`src/rtl/mem_arb_pkg.sv`:
```
// Shared types and constants for the two-requester ram arbiter.
// Contents: FSM state enum, requester id constants, default geometry.
package mem_arb_pkg;

  typedef enum logic [1:0] {
    IDLE  = 2'd0,
    ISSUE = 2'd1,
    RESP  = 2'd2
  } state_t;

  localparam logic GRANT_IF = 1'b0;
  localparam logic GRANT_D  = 1'b1;

  localparam int DEF_MEM_BYTES = 1024;
  localparam int DEF_DATA_W    = 64;

endpackage

```
`src/rtl/mem_arbiter_if.sv`:
```
// Bus bundle between the arbiter, its two requesters and the ram.
// slave  : arbiter side (takes requests, drives responses and ram controls)
// master : environment side (requesters plus the ram model)
interface mem_arbiter_if #(
  parameter int ADDR_W = 64,
  parameter int DATA_W = 64
);
  logic              if_req_valid;
  logic              if_req_ready;
  logic [ADDR_W-1:0] if_req_addr;
  logic              if_rsp_valid;
  logic [DATA_W-1:0] if_rsp_rdata;
  logic              if_rsp_err;

  logic              d_req_valid;
  logic              d_req_ready;
  logic              d_req_we;
  logic [ADDR_W-1:0] d_req_addr;
  logic [DATA_W-1:0] d_req_wdata;
  logic              d_rsp_valid;
  logic [DATA_W-1:0] d_rsp_rdata;
  logic              d_rsp_err;

  logic              ram_we;
  logic [ADDR_W-1:0] ram_addr;
  logic [DATA_W-1:0] ram_data_in;
  logic [DATA_W-1:0] ram_data_out;

  modport slave (
    input  if_req_valid, if_req_addr,
    input  d_req_valid, d_req_we, d_req_addr, d_req_wdata,
    input  ram_data_out,
    output if_req_ready, if_rsp_valid, if_rsp_rdata, if_rsp_err,
    output d_req_ready, d_rsp_valid, d_rsp_rdata, d_rsp_err,
    output ram_we, ram_addr, ram_data_in
  );

  modport master (
    output if_req_valid, if_req_addr,
    output d_req_valid, d_req_we, d_req_addr, d_req_wdata,
    output ram_data_out,
    input  if_req_ready, if_rsp_valid, if_rsp_rdata, if_rsp_err,
    input  d_req_ready, d_rsp_valid, d_rsp_rdata, d_rsp_err,
    input  ram_we, ram_addr, ram_data_in
  );
endinterface

```
`src/rtl/mem_arb_picker.sv`:
```
// Combinational two-way grant between the fetch and data ports.
// Config macro MEM_ARB_RR_EN: round-robin with a last_grant register;
// otherwise fixed data-over-fetch priority and no state at all.
// Ports: clk/rst (round-robin build only), if_valid/d_valid requests
// (already qualified by the caller), grant_if/grant_d one-hot grants.
module mem_arb_picker
  import mem_arb_pkg::*;
(
`ifdef MEM_ARB_RR_EN
  input  logic clk,
  input  logic rst,
`endif
  input  logic if_valid,
  input  logic d_valid,
  output logic grant_if,
  output logic grant_d
);

`ifdef MEM_ARB_RR_EN
  logic last_grant_q;
  logic last_grant_d;

  // On contention the port that did not win last time goes first; any
  // grant is an accepted request, so the history updates on every grant.
  always_comb begin
    grant_d      = d_valid & (~if_valid | (last_grant_q == GRANT_IF));
    grant_if     = if_valid & ~grant_d;
    last_grant_d = last_grant_q;
    if (grant_d)       last_grant_d = GRANT_D;
    else if (grant_if) last_grant_d = GRANT_IF;
  end

  always_ff @(posedge clk or posedge rst) begin
    if (rst) last_grant_q <= GRANT_IF;
    else     last_grant_q <= last_grant_d;
  end
`else
  always_comb begin
    grant_d  = d_valid;
    grant_if = if_valid & ~d_valid;
  end
`endif

endmodule

```
`src/rtl/mem_arbiter.sv`:
```
// Arbiter/sequencer sharing a single-port byte-addressed ram between the
// fetch port (read-only) and the data port (load/store). One access at a
// time: accept in IDLE, drive the ram in ISSUE, respond in RESP.
// Config macro MEM_ARB_RR_EN selects round-robin arbitration (see picker).
// Ports: clk, rst (async, active high), bus (mem_arbiter_if.slave) with
// both request/response channels and all ram controls.
module mem_arbiter
  import mem_arb_pkg::*;
#(
  parameter int ADDR_W    = 64,
  parameter int DATA_W    = DEF_DATA_W,
  parameter int MEM_BYTES = DEF_MEM_BYTES
) (
  input  logic        clk,
  input  logic        rst,
  mem_arbiter_if.slave bus
);

  // Highest legal start address; plain unsigned compare so addresses near
  // the top of the space cannot wrap into range.
  localparam logic [ADDR_W-1:0] MAX_ADDR = ADDR_W'(MEM_BYTES - 8);

  state_t            state_q, state_d;
  logic [ADDR_W-1:0] addr_q, addr_d;
  logic [DATA_W-1:0] wdata_q, wdata_d;
  logic              we_q, we_d;
  logic              owner_q, owner_d;
  logic              err_q, err_d;

  logic              pick_if, pick_d;
  logic              idle;
  logic              ram_we_c;
  logic              if_rsp_c, d_rsp_c;
  logic [DATA_W-1:0] rsp_rdata;

  assign idle = (state_q == IDLE);

  mem_arb_picker u_picker (
`ifdef MEM_ARB_RR_EN
    .clk      (clk),
    .rst      (rst),
`endif
    .if_valid (bus.if_req_valid & idle),
    .d_valid  (bus.d_req_valid & idle),
    .grant_if (pick_if),
    .grant_d  (pick_d)
  );

  always_comb begin
    state_d  = state_q;
    addr_d   = addr_q;
    wdata_d  = wdata_q;
    we_d     = we_q;
    owner_d  = owner_q;
    err_d    = err_q;
    ram_we_c = 1'b0;
    if_rsp_c = 1'b0;
    d_rsp_c  = 1'b0;
    case (state_q)
      IDLE: begin
        if (pick_d) begin
          addr_d  = bus.d_req_addr;
          wdata_d = bus.d_req_wdata;
          we_d    = bus.d_req_we;
          owner_d = GRANT_D;
          err_d   = bus.d_req_addr > MAX_ADDR;
          state_d = ISSUE;
        end else if (pick_if) begin
          addr_d  = bus.if_req_addr;
          wdata_d = '0;
          we_d    = 1'b0;
          owner_d = GRANT_IF;
          err_d   = bus.if_req_addr > MAX_ADDR;
          state_d = ISSUE;
        end
      end
      ISSUE: begin
        ram_we_c = we_q & ~err_q;
        state_d  = RESP;
      end
      RESP: begin
        if_rsp_c = (owner_q == GRANT_IF);
        d_rsp_c  = (owner_q == GRANT_D);
        state_d  = IDLE;
      end
      default: state_d = IDLE;
    endcase
  end

  always_ff @(posedge clk or posedge rst) begin
    if (rst) begin
      state_q <= IDLE;
      addr_q  <= '0;
      wdata_q <= '0;
      we_q    <= 1'b0;
      owner_q <= GRANT_IF;
      err_q   <= 1'b0;
    end else begin
      state_q <= state_d;
      addr_q  <= addr_d;
      wdata_q <= wdata_d;
      we_q    <= we_d;
      owner_q <= owner_d;
      err_q   <= err_d;
    end
  end

  // Stores and errored accesses return zero data; the read still happened
  // for an errored access but its result is discarded here.
  assign rsp_rdata = (we_q | err_q) ? '0 : bus.ram_data_out;

  assign bus.if_req_ready = pick_if;
  assign bus.d_req_ready  = pick_d;

  assign bus.if_rsp_valid = if_rsp_c;
  assign bus.if_rsp_rdata = if_rsp_c ? rsp_rdata : '0;
  assign bus.if_rsp_err   = if_rsp_c & err_q;
  assign bus.d_rsp_valid  = d_rsp_c;
  assign bus.d_rsp_rdata  = d_rsp_c ? rsp_rdata : '0;
  assign bus.d_rsp_err    = d_rsp_c & err_q;

  assign bus.ram_we       = ram_we_c;
  assign bus.ram_addr     = addr_q;
  assign bus.ram_data_in  = wdata_q;

endmodule

```
`src/flat_wrapper.sv`:
```
// flat-port wrapper written by rule: the top's interface ports become plain ports
module mem_arbiter_flat import mem_arb_pkg::*;
#(
  parameter int ADDR_W    = 64,
  parameter int DATA_W    = DEF_DATA_W,
  parameter int MEM_BYTES = DEF_MEM_BYTES
)
  (clk, rst, bus_if_req_valid, bus_if_req_addr, bus_d_req_valid, bus_d_req_we, bus_d_req_addr, bus_d_req_wdata, bus_ram_data_out, bus_if_req_ready, bus_if_rsp_valid, bus_if_rsp_rdata, bus_if_rsp_err, bus_d_req_ready, bus_d_rsp_valid, bus_d_rsp_rdata, bus_d_rsp_err, bus_ram_we, bus_ram_addr, bus_ram_data_in);
  mem_arbiter_if #(.ADDR_W(ADDR_W), .DATA_W(DATA_W)) bus_i ();
  input  logic clk;
  input  logic rst;
  input wire logic [$bits(bus_i.if_req_valid)-1:0] bus_if_req_valid;
  input wire logic [$bits(bus_i.if_req_addr)-1:0] bus_if_req_addr;
  input wire logic [$bits(bus_i.d_req_valid)-1:0] bus_d_req_valid;
  input wire logic [$bits(bus_i.d_req_we)-1:0] bus_d_req_we;
  input wire logic [$bits(bus_i.d_req_addr)-1:0] bus_d_req_addr;
  input wire logic [$bits(bus_i.d_req_wdata)-1:0] bus_d_req_wdata;
  input wire logic [$bits(bus_i.ram_data_out)-1:0] bus_ram_data_out;
  output wire logic [$bits(bus_i.if_req_ready)-1:0] bus_if_req_ready;
  output wire logic [$bits(bus_i.if_rsp_valid)-1:0] bus_if_rsp_valid;
  output wire logic [$bits(bus_i.if_rsp_rdata)-1:0] bus_if_rsp_rdata;
  output wire logic [$bits(bus_i.if_rsp_err)-1:0] bus_if_rsp_err;
  output wire logic [$bits(bus_i.d_req_ready)-1:0] bus_d_req_ready;
  output wire logic [$bits(bus_i.d_rsp_valid)-1:0] bus_d_rsp_valid;
  output wire logic [$bits(bus_i.d_rsp_rdata)-1:0] bus_d_rsp_rdata;
  output wire logic [$bits(bus_i.d_rsp_err)-1:0] bus_d_rsp_err;
  output wire logic [$bits(bus_i.ram_we)-1:0] bus_ram_we;
  output wire logic [$bits(bus_i.ram_addr)-1:0] bus_ram_addr;
  output wire logic [$bits(bus_i.ram_data_in)-1:0] bus_ram_data_in;
  assign bus_i.if_req_valid = bus_if_req_valid;
  assign bus_i.if_req_addr = bus_if_req_addr;
  assign bus_i.d_req_valid = bus_d_req_valid;
  assign bus_i.d_req_we = bus_d_req_we;
  assign bus_i.d_req_addr = bus_d_req_addr;
  assign bus_i.d_req_wdata = bus_d_req_wdata;
  assign bus_i.ram_data_out = bus_ram_data_out;
  assign bus_if_req_ready = bus_i.if_req_ready;
  assign bus_if_rsp_valid = bus_i.if_rsp_valid;
  assign bus_if_rsp_rdata = bus_i.if_rsp_rdata;
  assign bus_if_rsp_err = bus_i.if_rsp_err;
  assign bus_d_req_ready = bus_i.d_req_ready;
  assign bus_d_rsp_valid = bus_i.d_rsp_valid;
  assign bus_d_rsp_rdata = bus_i.d_rsp_rdata;
  assign bus_d_rsp_err = bus_i.d_rsp_err;
  assign bus_ram_we = bus_i.ram_we;
  assign bus_ram_addr = bus_i.ram_addr;
  assign bus_ram_data_in = bus_i.ram_data_in;
  mem_arbiter #(.ADDR_W(ADDR_W), .DATA_W(DATA_W), .MEM_BYTES(MEM_BYTES)) u_core (.clk(clk), .rst(rst), .bus(bus_i));
endmodule
```
`config.mk`:
```
export PLATFORM = asap7
export DESIGN_NAME = mem_arbiter_flat
export DESIGN_NICKNAME = d
export VERILOG_FILES = /design/src/rtl/mem_arb_pkg.sv /design/src/rtl/mem_arbiter_if.sv /design/src/rtl/mem_arb_picker.sv /design/src/rtl/mem_arbiter.sv /design/src/flat_wrapper.sv
export SDC_FILE = /design/constraint.sdc
export NUM_CORES = 1
export LEC_CHECK = 0
export BUFFER_PORTS_ARGS = -buffer_cell BUFx2_ASAP7_75t_R
export CAP_MARGIN = 40
export CORE_MARGIN = 1
export CORE_UTILIZATION = 35
export CORNER = TC
export CTS_BUF_LIST = BUFx4_ASAP7_75t_R BUFx8_ASAP7_75t_R BUFx16f_ASAP7_75t_R
export DETAILED_ROUTE_END_ITERATION = 8
export MAX_ROUTING_LAYER = M5
export PLACE_DENSITY = 0.71
export SYNTH_ARGS = -nofsm -noshare
export SYNTH_HDL_FRONTEND = slang
export SYNTH_SLANG_ARGS = --single-unit
```
`constraint.sdc`:
```
# times in ps, capacitances in fF
create_clock -name clk -period 360 [get_ports clk]
set_clock_uncertainty 20 [all_clocks]
set_input_delay 0 -clock clk [delete_from_list [all_inputs] [get_ports clk]]
set_output_delay 0 -clock clk [all_outputs]
set_load 0.5 [all_outputs]
```
==> results.sh, run 1 <==
export IMPL_io_pins=524
export IMPL_drive_gt1_share_pct=61.7
export IMPL_crit_fanout=132
export IMPL_dpl_worst_slack_ps=70.7
export IMPL_crit_arrival_ps=429
export IMPL_critPathMaxStageDelay_ps=72
export IMPL_antenna_left=0
export IMPL_dp_hpwl_um=2870
export IMPL_synth_top_area_cell="DFFASRHQNx1"
export IMPL_syn_area_sq_um=100
export IMPL_clock_path_buffers=2
export IMPL_ir_drop_mv=6.04
export IMPL_synthesis_instances=708
export IMPL_numCtsBuffers=17
export IMPL_design_area_sq_um=201
export IMPL_r2r_start="u_core.state_q[0]"
export IMPL_ys_flop_type="DFFASRHQNx1"
export IMPL_layout_setup_ws_ps=-2.96
export IMPL_report_final_slew_viol_count=0
export IMPL_leakagePower_nw=160
export IMPL_required_ps=426
export IMPL_die_h_um=18.9
export IMPL_die_area_sq_um=358
export IMPL_cts_tree="done"
export IMPL_routabilityCongestion=0.726
export IMPL_relSlewSlack_pct=34.1
export IMPL_wl_m4_um=694
export IMPL_final_common_cell="BUFx2"
export IMPL_cpLargestDelayFamily="buffers and inverters"
export IMPL_worstSetupPathType="reg2reg"
export IMPL_power_density_nw_per_um2=14700
export IMPL_cts_clk_slew_worst_paths_ps=15
export IMPL_placed_area_sq_um=145
export IMPL_dr_wl_m3_um=2470
export IMPL_layoutNonFillerInstCount=2121
export IMPL_setup_viol=3
export IMPL_cp_cell_sequence="AND3x1 > BUFx10 > AO22x1 > BUFx2 > AO21x1 > BUFx2"
export IMPL_grt_pass1_vias=10745
export IMPL_rows=62
export IMPL_yosysUniqueCellTypes=20
export IMPL_power_w=0.00296
export IMPL_most_common_layout_cells="1170 x BUFx2, 135 x INVx1, 133 x DFFASRHQNx1, 133 x TIEHIx1, 130 x AND3x1"
export IMPL_cts_root_buffer="BUFx4"
export IMPL_m2_length_um=1400
export IMPL_clk_latency_ps=109
export IMPL_place_inst=1437
export IMPL_nets=2245
export IMPL_status="finished, violations left"
export IMPL_maxCapViolCount=0
export IMPL_top_layer_used="M5"
export IMPL_crit_path_top_delay_cell="DFFASRHQNx1"
export IMPL_min_delay_start="bus_d_req_addr[45]"
export IMPL_drtIter0Drc=333
export IMPL_drc=0
export IMPL_yosysWarnings=1
export IMPL_wl_per_cell_um=2.35
export IMPL_fin_crit_ps=363
export IMPL_avgSynthCellArea_sq_um=0.142
export IMPL_synth_top_cell_area_share_pct=50.3
export IMPL_hold_class="in2reg"
export IMPL_grt_overflow=0
export IMPL_vias=13816
export IMPL_timing_final_crit_share_pct=101
export IMPL_grt_total_usage_pct=17.0
export IMPL_async_flop_share_pct=100
export IMPL_die_w_um=18.9
export IMPL_violations="hold timing, setup timing"
export IMPL_max_freq_ghz=2.76
export IMPL_clock_sinks=133
export IMPL_htreeDepth=4
export IMPL_routed_via_density=6.51
export IMPL_drtPass1Iterations=4
export IMPL_fp_coreArea_sq_um=282
export IMPL_hold_viol=106
export IMPL_tightest_slew_ps=211
export IMPL_grt_max_degree=133
export IMPL_cpMostUsedCell="BUFx2"
export IMPL_ys_seq_area_share_pct=50.3
export IMPL_totalWireLength_um=4990
export IMPL_syn_to_final_growth_pct=100
export IMPL_cp_num_buf_inv=3
export IMPL_port_buffers=523
export IMPL_critPathCaptureType="flip-flop"
export IMPL_holdWs_ps=-88.4
export IMPL_num_antenna_cells=0
export IMPL_worstSetupStartpoint="u_core.state_q[0]"
export IMPL_synth_area_leaders="DFFASRHQNx1 50%, AO22x1 17%, AND3x1 12%, INVx1 6.0%, AO21x1 5.5%"
export IMPL_ys_seq_elements=133
export IMPL_start_kind="flip-flop"
export IMPL_start_util_pct=35.5
export IMPL_grt_pass1_wl_um=5900
export IMPL_rsz0062_at_grt="true"
where the power goes:
group / total [W] / switching [W] / internal [W]
Clock: 0.000593 / 0.000240 / 0.000353
Sequential: 0.000838 / 0.0000828 / 0.000755
Combinational: 0.00153 / 0.000717 / 0.000812
Total: 0.00296 / 0.00104 / 0.00192
repair_timing:
action	4_1_cts	5_1_grt
pin swaps	0	3
endpoints found under the hold margin	265	132
setup buffers	0	0
setup endpoints to repair	23	124
hold buffers	296	356
gates cloned	0	0
final timing paths:
path | end | slack, ps | cells after the start
min reg2reg | u_core.bus.ram_addr[45] | 50 | 2
min | u_core.bus.ram_addr[45] | -88 | 3
max reg2reg | u_core.bus.ram_addr[2] | -3 | 6
max in group asynchronous | u_core.bus.ram_addr[60] | 233 | 9
max | u_core.bus.ram_addr[2] | -3 | 6
min in group asynchronous | u_core.bus.ram_addr[54] | 6 | 9
stage by stage:
stage | setup TNS (ps) | util [%]
2_1_floorplan | 0 | -
3_3_place_gp | 0 | 51.3
3_5_place_dp | 0 | 51.3
4_1_cts | 0 | 61.8
5_1_grt | -167 | 71.2
6_report | -3.32 | 71.2
worst reg2reg max path: cells and delay by family, from the launching register on:
family                 cells  stage delay (ps)
DFF                        1               72
AOI/OAI and AO/OA          2              132
and+or+nand+nor            1               39
buffers and inverters      3               77
sequential cells by signal, summed over array words and instances, names as in the netlist:
name                    count
u_core.bus.ram_addr        64
u_core.bus.ram_data_in     64
u_core.state_q              2
u_core.err_q                1
u_core.owner_q              1
u_core.we_q                 1
synth_stat cells, types with 2 or more instances:
master and count:
AND5x1 2, NOR2x1 3, OR3x1 4, OR5x1 9
AND2x2 3, OR4x1 20, OA21x2 2, AO22x1 128
AND4x1 3, DFFASRHQNx1 133, AND3x1 132, INVx1 137
BUFx2 63, AO21x1 63
cells by family (layout without fill, tap and decap cells):
logic type / after synthesis / after routing / synth area share, %
buffers and inverters: 200 / 1357 / 10.6
AOI/OAI and AO/OA: 195 / 195 / 22.8
and+or+nand+nor: 179 / 179 / 16.3
DFF: 133 / 133 / 50.3
other: 1 / 133 / 0.0436
metal layers:
layer	global-route usage [%]	up-vias
M1	-	4899
M2	26.9	6962
M3	25.3	1584
M4	5.38	371
M5	6.88	0
M6	-	0
M7	-	-
cell type report:
| cell class | count | area [sq um] |
|---|---|---|
| repair buffers | 1188 | 87.6 |
| fillers | 1142 | 81.1 |
| flip-flops and latches | 133 | 50.4 |
| multi-input cells | 374 | 39.5 |
| inverters | 137 | 6.05 |
| tie cells | 133 | 5.82 |
| clock buffers | 19 | 5.51 |
| well taps | 124 | 3.62 |
| clock inverters | 13 | 2.39 |
Power figures use the tool's default switching activity.
==> run 2: changes to the inputs <==
--- a/config.mk
+++ b/config.mk
@@ -7,13 +7,15 @@
 export LEC_CHECK = 0
 export BUFFER_PORTS_ARGS = -buffer_cell BUFx2_ASAP7_75t_R
 export CAP_MARGIN = 40
+export CORE_ASPECT_RATIO = 1.1
 export CORE_MARGIN = 1
 export CORE_UTILIZATION = 35
 export CORNER = TC
 export CTS_BUF_LIST = BUFx4_ASAP7_75t_R BUFx8_ASAP7_75t_R BUFx16f_ASAP7_75t_R
 export DETAILED_ROUTE_END_ITERATION = 8
 export MAX_ROUTING_LAYER = M5
-export PLACE_DENSITY = 0.71
+export PLACE_DENSITY = 0.68
 export SYNTH_ARGS = -nofsm -noshare
 export SYNTH_HDL_FRONTEND = slang
 export SYNTH_SLANG_ARGS = --single-unit
+export TNS_END_PERCENT = 10
==> constraint.sdc (replaced) <==
# times in ps, capacitances in fF
create_clock -name clk -period 420 [get_ports clk]
set_clock_uncertainty 20 [all_clocks]
set_input_delay 0 -clock clk [delete_from_list [all_inputs] [get_ports clk]]
set_output_delay 0 -clock clk [all_outputs]
set_load 0.5 [all_outputs]
==> run 2 against run 1 <==
  * The run ends with hold timing unresolved
  * Die area about the same
  * Critical path depth decreased by 1
  * Clock-buffer cell count decreased by 1
  * Combinational power decreased by 14%
  * Clock power decreased by 13%
  * Flip-flop and latch count unchanged
  * First-iteration DRC count increased by 44%
  * Hold slack improved by 34 ps
  * Critical endpoint is now bus_if_rsp_rdata[46]
==> results.sh, run 2 (synthesis gave the netlist of run 1 again) <==
export IMPL_worstSetupPathType="reg2out"
export IMPL_htreeDepth=4
export IMPL_crit_arrival_ps=381
export IMPL_die_w_um=18.1
export IMPL_intPower_w=0.00165
export IMPL_grt_pass1_wl_um=5580
export IMPL_place_inst=1438
export IMPL_die_h_um=19.8
export IMPL_layout_setup_ws_ps=18.6
export IMPL_drtPass1Iterations=4
export IMPL_vias=13411
export IMPL_routabilityCongestion=0.654
export IMPL_power_frac_clock_pct=20.1
export IMPL_rsz0062_at_grt="false"
export IMPL_grt_max_degree=133
export IMPL_relSlewSlack_pct=27.3
export IMPL_io_pins=524
export IMPL_die_area_sq_um=358
export IMPL_timing_final_crit_share_pct=95.6
export IMPL_drive_gt1_share_pct=61.5
export IMPL_fin_crit_ps=401
export IMPL_p_comb_share_pct=51.7
export IMPL_final_util_pct=70.9
export IMPL_required_ps=400
export IMPL_p_switching_w=0.000893
export IMPL_numCtsBuffers=17
export IMPL_nets=2241
export IMPL_most_common_layout_cells="1175 x BUFx2, 136 x INVx1, 133 x DFFASRHQNx1, 133 x TIEHIx1, 132 x AND3x1"
export IMPL_maxCapViolCount=0
export IMPL_design_area_sq_um=200
export IMPL_clk_latency_ps=104
export IMPL_cts_setup_buffers=0
export IMPL_routed_via_density=6.32
export IMPL_start_util_pct=35.5
export IMPL_hold_class="in2reg"
export IMPL_num_antenna_cells=0
export IMPL_drc=0
export IMPL_holdWs_ps=-54.7
export IMPL_antenna_left=0
export IMPL_cts_tree="done"
export IMPL_setup_viol=0
export IMPL_start_kind="flip-flop"
export IMPL_cts_clk_slew_worst_paths_ps=15
export IMPL_fp_coreArea_sq_um=282
export IMPL_crit_fanout=55
export IMPL_final_setup_tns_ps=0
export IMPL_switching_share_pct=35.1
export IMPL_layoutNonFillerInstCount=2123
export IMPL_status="finished, violations left"
export IMPL_ir_drop_mv=7.69
export IMPL_power_density_nw_per_um2=12700
export IMPL_grt_pass1_vias=10533
export IMPL_syn_to_final_growth_pct=99.9
export IMPL_dp_hpwl_um=2820
export IMPL_placed_area_sq_um=145
export IMPL_wl_per_cell_um=2.25
export IMPL_rows=65
export IMPL_tightest_slew_ps=233
export IMPL_cts_root_buffer="BUFx4"
export IMPL_clock_path_buffers=2
export IMPL_pwr_share_seq_pct=28.1
export IMPL_dpl_worst_slack_ps=125
export IMPL_critPathCaptureType="primary output"
export IMPL_drtIter0Drc=481
export IMPL_grt_overflow=0
export IMPL_hold_viol=85
export IMPL_violations="hold timing"
export IMPL_final_common_cell="BUFx2"
export IMPL_cts_resized=0
export IMPL_grt_total_usage_pct=16.0
export IMPL_totalWireLength_um=4780
export IMPL_max_freq_ghz=2.49
export IMPL_report_final_slew_viol_count=0
export IMPL_leakagePower_nw=159
export IMPL_clock_sinks=133
export IMPL_port_buffers=523
run 2: per-layer routing:
layer,share of wire (%),vias up,wire [um],track usage (%)
M5,7.2,0,342,5.12
M1,-,4891,-,-
M3,50,1367,2370,24.0
M6,0,0,0,-
M2,28,6810,1350,24.9
M7,0,-,0,-
M4,15,343,719,6.90
run 2: repair_timing:
action                                  in CTS  in global routing
hold buffers                               296                357
endpoints found under the hold margin      211                211
endpoints found under the setup margin       0                  0
run 2: per-stage QoR:
step	hold slack [ps]	power, W
final	-54.7	0.00255
after global routing	-59.0	0.00262
after CTS	-89.9	0.00233
after detailed placement	5.66	0.00162
after global placement	5.37	0.00161
after floorplan	-11.2	0.00127
run 2: critical path, stage by stage (launching register included):
cell and delay [ps]:
DFFASRHQNx1 65, INVx1 23, AND3x1 66, BUFx6f 52, AND3x1 36, BUFx2 19
run 2: power by group through the flow:
stage	registers, W	logic [W]	clock network [W]
after floorplan	0.000709	0.000566	0
after global placement	0.000711	0.000902	0
after detailed placement	0.000714	0.000907	0
after CTS	0.000707	0.00111	0.000514
after global routing	0.000723	0.00137	0.000530
final	0.000717	0.00132	0.000513
run 2: path summary, 6_finish.rpt:
check | startpoint | end | slack, ps | depth (start not counted)
worst max-delay path | u_core.state_q[1] | bus_if_rsp_rdata[46] | 19 | 5
worst min-delay path | bus_d_req_wdata[2] | u_core.bus.ram_data_in[2] | -55 | 5
worst max register to register | u_core.state_q[0] | u_core.bus.ram_addr[36] | 41 | 8
worst min register to register | u_core.state_q[0] | u_core.state_q[1] | 53 | 1
max in group asynchronous | rst | u_core.bus.ram_data_in[41] | 303 | 9
min in group asynchronous | rst | u_core.bus.ram_addr[59] | 11 | 9
run 2: area by class of cell:
type                    instances  area, sq um
repair buffers               1184         87.0
inverters                     137         6.04
multi-input cells             374         39.2
clock buffers                  18         5.41
tie cells                     133         5.82
well taps                     130         3.79
clock inverters                14         2.68
flip-flops and latches        133         50.4
fillers                      1229         82.1
==> run 3: changes to the inputs <==
--- a/config.mk
+++ b/config.mk
@@ -5,6 +5,7 @@
 export SDC_FILE = /design/constraint.sdc
 export NUM_CORES = 1
 export LEC_CHECK = 0
+export ABC_AREA = 1
 export BUFFER_PORTS_ARGS = -buffer_cell BUFx2_ASAP7_75t_R
 export CAP_MARGIN = 40
 export CORE_ASPECT_RATIO = 1.1
@@ -14,7 +15,7 @@
 export CTS_BUF_LIST = BUFx4_ASAP7_75t_R BUFx8_ASAP7_75t_R BUFx16f_ASAP7_75t_R
 export DETAILED_ROUTE_END_ITERATION = 8
 export MAX_ROUTING_LAYER = M5
-export PLACE_DENSITY = 0.68
+export PLACE_DENSITY = 0.67
 export SYNTH_ARGS = -nofsm -noshare
 export SYNTH_HDL_FRONTEND = slang
 export SYNTH_SLANG_ARGS = --single-unit
==> run 3 against run 2 <==
  * Fmax rose by 3.4%
  * Critical path depth fell by 1
  * Total power increased by 5.4%
  * The run still ends with hold timing unresolved
  * Highest routed layer unchanged
  * Cell count up 4.3%
  * Critical endpoint is now bus_if_rsp_rdata[8]
  * Sequential share of layout area down 0.89 points
  * First-iteration DRC count shrank 27%
  * Utilization is 3.4 points lower
==> results.sh, run 3 <==
export IMPL_status="finished, violations left"
export IMPL_violations="hold timing"
export IMPL_rsz0062_at_grt="false"
export IMPL_dp_hpwl_um=2950
export IMPL_routabilityCongestion=0.710
export IMPL_start_util_pct=35.3
export IMPL_cts_tree="done"
export IMPL_totalWireLength_um=4840
export IMPL_final_common_cell="BUFx2"
export IMPL_critPathCaptureType="primary output"
export IMPL_die_h_um=20.5
export IMPL_dr_wl_m3_um=2460
export IMPL_worstSetupPathType="reg2out"
export IMPL_synth_top_area_cell="DFFASRHQNx1"
export IMPL_synth_fa_ha_area_share_pct=0
export IMPL_rows=68
export IMPL_wl_m4_um=725
export IMPL_grt_max_degree=129
export IMPL_synth_comb_area_leader="simple AND/OR/NAND/NOR gates"
export IMPL_grt_overflow=0
export IMPL_syn_area_sq_um=109
export IMPL_syn_to_final_growth_pct=91.4
export IMPL_ys_seq_area_share_pct=46.4
export IMPL_port_buffers=523
export IMPL_start_kind="flip-flop"
export IMPL_hold_class="in2reg"
export IMPL_timing_final_crit_share_pct=92.4
export IMPL_avgSynthCellArea_sq_um=0.142
export IMPL_tightest_slew_ps=197
export IMPL_nets=2328
export IMPL_ys_flop_type="DFFASRHQNx1"
export IMPL_synthesis_instances=767
export IMPL_clk_latency_ps=106
export IMPL_ys_seq_elements=133
export IMPL_cts_clk_slew_worst_paths_ps=13
export IMPL_relSlewSlack_pct=38.4
export IMPL_rrSetupSlack_ps=32
export IMPL_yosysMostFrequentCell="INVx1"
export IMPL_yosysUniqueCellTypes=27
export IMPL_final_setup_tns_ps=0
export IMPL_clock_sinks=133
export IMPL_routed_via_density=6.21
export IMPL_power_density_nw_per_um2=12900
export IMPL_required_ps=400
export IMPL_antenna_left=0
export IMPL_synth_common_cells="140 x INVx1, 138 x AND3x1, 133 x DFFASRHQNx1"
export IMPL_drive_gt1_share_pct=66.0
export IMPL_synth_area_leaders="DFFASRHQNx1 46%, AND3x1 11%, AO22x2 8.7%, INVx1 5.6%, NOR2x1 4.1%"
export IMPL_grt_pass1_wl_um=5820
export IMPL_report_final_slew_viol_count=0
export IMPL_min_delay_start="bus_d_req_valid"
export IMPL_drc=0
export IMPL_synthXorXnorAreaFrac_pct=0
export IMPL_grt_pass1_vias=11097
export IMPL_drtIter0Drc=349
export IMPL_holdWs_ps=-62.1
export IMPL_num_antenna_cells=0
export IMPL_clock_path_buffers=2
export IMPL_leakagePower_nw=169
export IMPL_wl_per_cell_um=2.19
export IMPL_yosysWarnings=1
export IMPL_register_area_sq_um=50.4
export IMPL_setup_viol=0
export IMPL_io_pins=524
export IMPL_placed_area_sq_um=151
export IMPL_crit_arrival_ps=368
export IMPL_fin_crit_ps=388
export IMPL_synth_top_cell_area_share_pct=46.4
export IMPL_r2r_end="u_core.bus.ram_data_in[7]"
export IMPL_design_area_sq_um=208
export IMPL_min_to="u_core.state_q[0]"
export IMPL_crit_fanout=128
export IMPL_async_flop_share_pct=100
export IMPL_yosys_area_share_simple_pct=21.8
export IMPL_num_fill_cells=1340
export IMPL_hold_viol=110
export IMPL_top_layer_used="M5"
export IMPL_max_freq_ghz=2.58
export IMPL_die_w_um=18.8
export IMPL_fp_coreArea_sq_um=307
export IMPL_whs_path_depth=3
export IMPL_numCtsBuffers=17
export IMPL_vias=13764
export IMPL_maxCapViolCount=0
export IMPL_htreeDepth=4
export IMPL_ir_drop_mv=4.83
export IMPL_cts_root_buffer="BUFx4"
export IMPL_r2r_start="u_core.state_q[0]"
export IMPL_synth_compound_area_share_pct=20.2
export IMPL_drtPass1Iterations=4
export IMPL_m2_length_um=1360
export IMPL_grt_total_usage_pct=15.8
export IMPL_die_area_sq_um=385
export IMPL_r2r_cells=6
export IMPL_most_common_layout_cells="1203 x BUFx2, 139 x INVx1, 138 x AND3x1, 133 x DFFASRHQNx1, 133 x TIEHIx1"
export IMPL_multi_input_area_sq_um=45.6
[run 3: changes by cell type after synthesis, moves of 15 or more]
cell     change
BUFx3       +16
AO21x1      -31
NAND2x1     +15
AO221x2     +19
AO22x1      -97
BUFx2       -30
AO22x2      +65
NOR2x1      +48
AND2x2      +37
[run 3: worst max-delay path: stages (launching register included)]
cell and delay, ps:
DFFASRHQNx1 75, AND2x2 31, BUFx6f 48, AND3x1 41
BUFx2 20
[run 3: per-stage QoR]
stage | cells | util [%] | power (W) | worst slack [ps] | hold slack [ps]
detailed placement | 1503 | 49.3 | 0.00169 | 88.1 | 5.37
global route | 2215 | 67.6 | 0.00276 | 29.4 | -66.4
CTS | 1844 | 58.8 | 0.00238 | 42.6 | -90.8
floorplan | 899 | - | 0.00140 | 41.4 | -11.6
global placement | 1503 | 49.3 | 0.00168 | 86.1 | 5.31
finish | 2215 | 67.6 | 0.00268 | 31.9 | -62.1
[run 3: timing repair]
item	in CTS	in global routing
setup buffers	0	0
endpoints found under the hold margin	260	132
setup endpoints to repair	0	0
hold buffers	310	371
[run 3: per-layer routing]
| metal | global-route usage, % | vias up |
|---|---|---|
| M7 | - | - |
| M6 | - | 0 |
| M5 | 4.05 | 0 |
| M4 | 7.50 | 273 |
| M3 | 25.3 | 1351 |
| M2 | 22.5 | 7074 |
| M1 | - | 5066 |
[run 3: cells by family after synthesis]
group           count (synthesis)
flops                         133
simple gates                  263
compound gates                165
other cells                     1
buf+inv                       205
[run 3: worst max-delay path by stage]
| stage | from | to | slack (ps) | cells after the start |
|---|---|---|---|---|
| final | u_core.err_q | bus_if_rsp_rdata[8] | 32 | 4 |
| after CTS | u_core.err_q | bus_d_rsp_rdata[41] | 43 | 4 |
| after global placement | u_core.state_q[0] | u_core.bus.ram_data_in[11] | 86 | 4 |
| after detailed placement | u_core.state_q[0] | u_core.bus.ram_data_in[7] | 88 | 4 |
| after floorplan | rst | u_core.bus.ram_addr[0] | 41 | 1 |
| after global routing | u_core.state_q[0] | u_core.bus.ram_addr[30] | 29 | 7 |
[run 3: power breakdown]
part | internal, W | total [W] | switching (W)
Sequential | 0.000637 | 0.000704 | 0.0000674
Clock | 0.000309 | 0.000485 | 0.000176
Combinational | 0.000833 | 0.00149 | 0.000661
Total | 0.00178 | 0.00268 | 0.000904
[run 3: cell type report]
class,instances,area share (%)
multi-input cells,428,21.9
well taps,136,1.91
tie cells,133,2.80
flip-flops and latches,133,24.3
clock buffers,22,2.87
repair buffers,1213,42.9
clock inverters,9,0.309
inverters,141,3.03
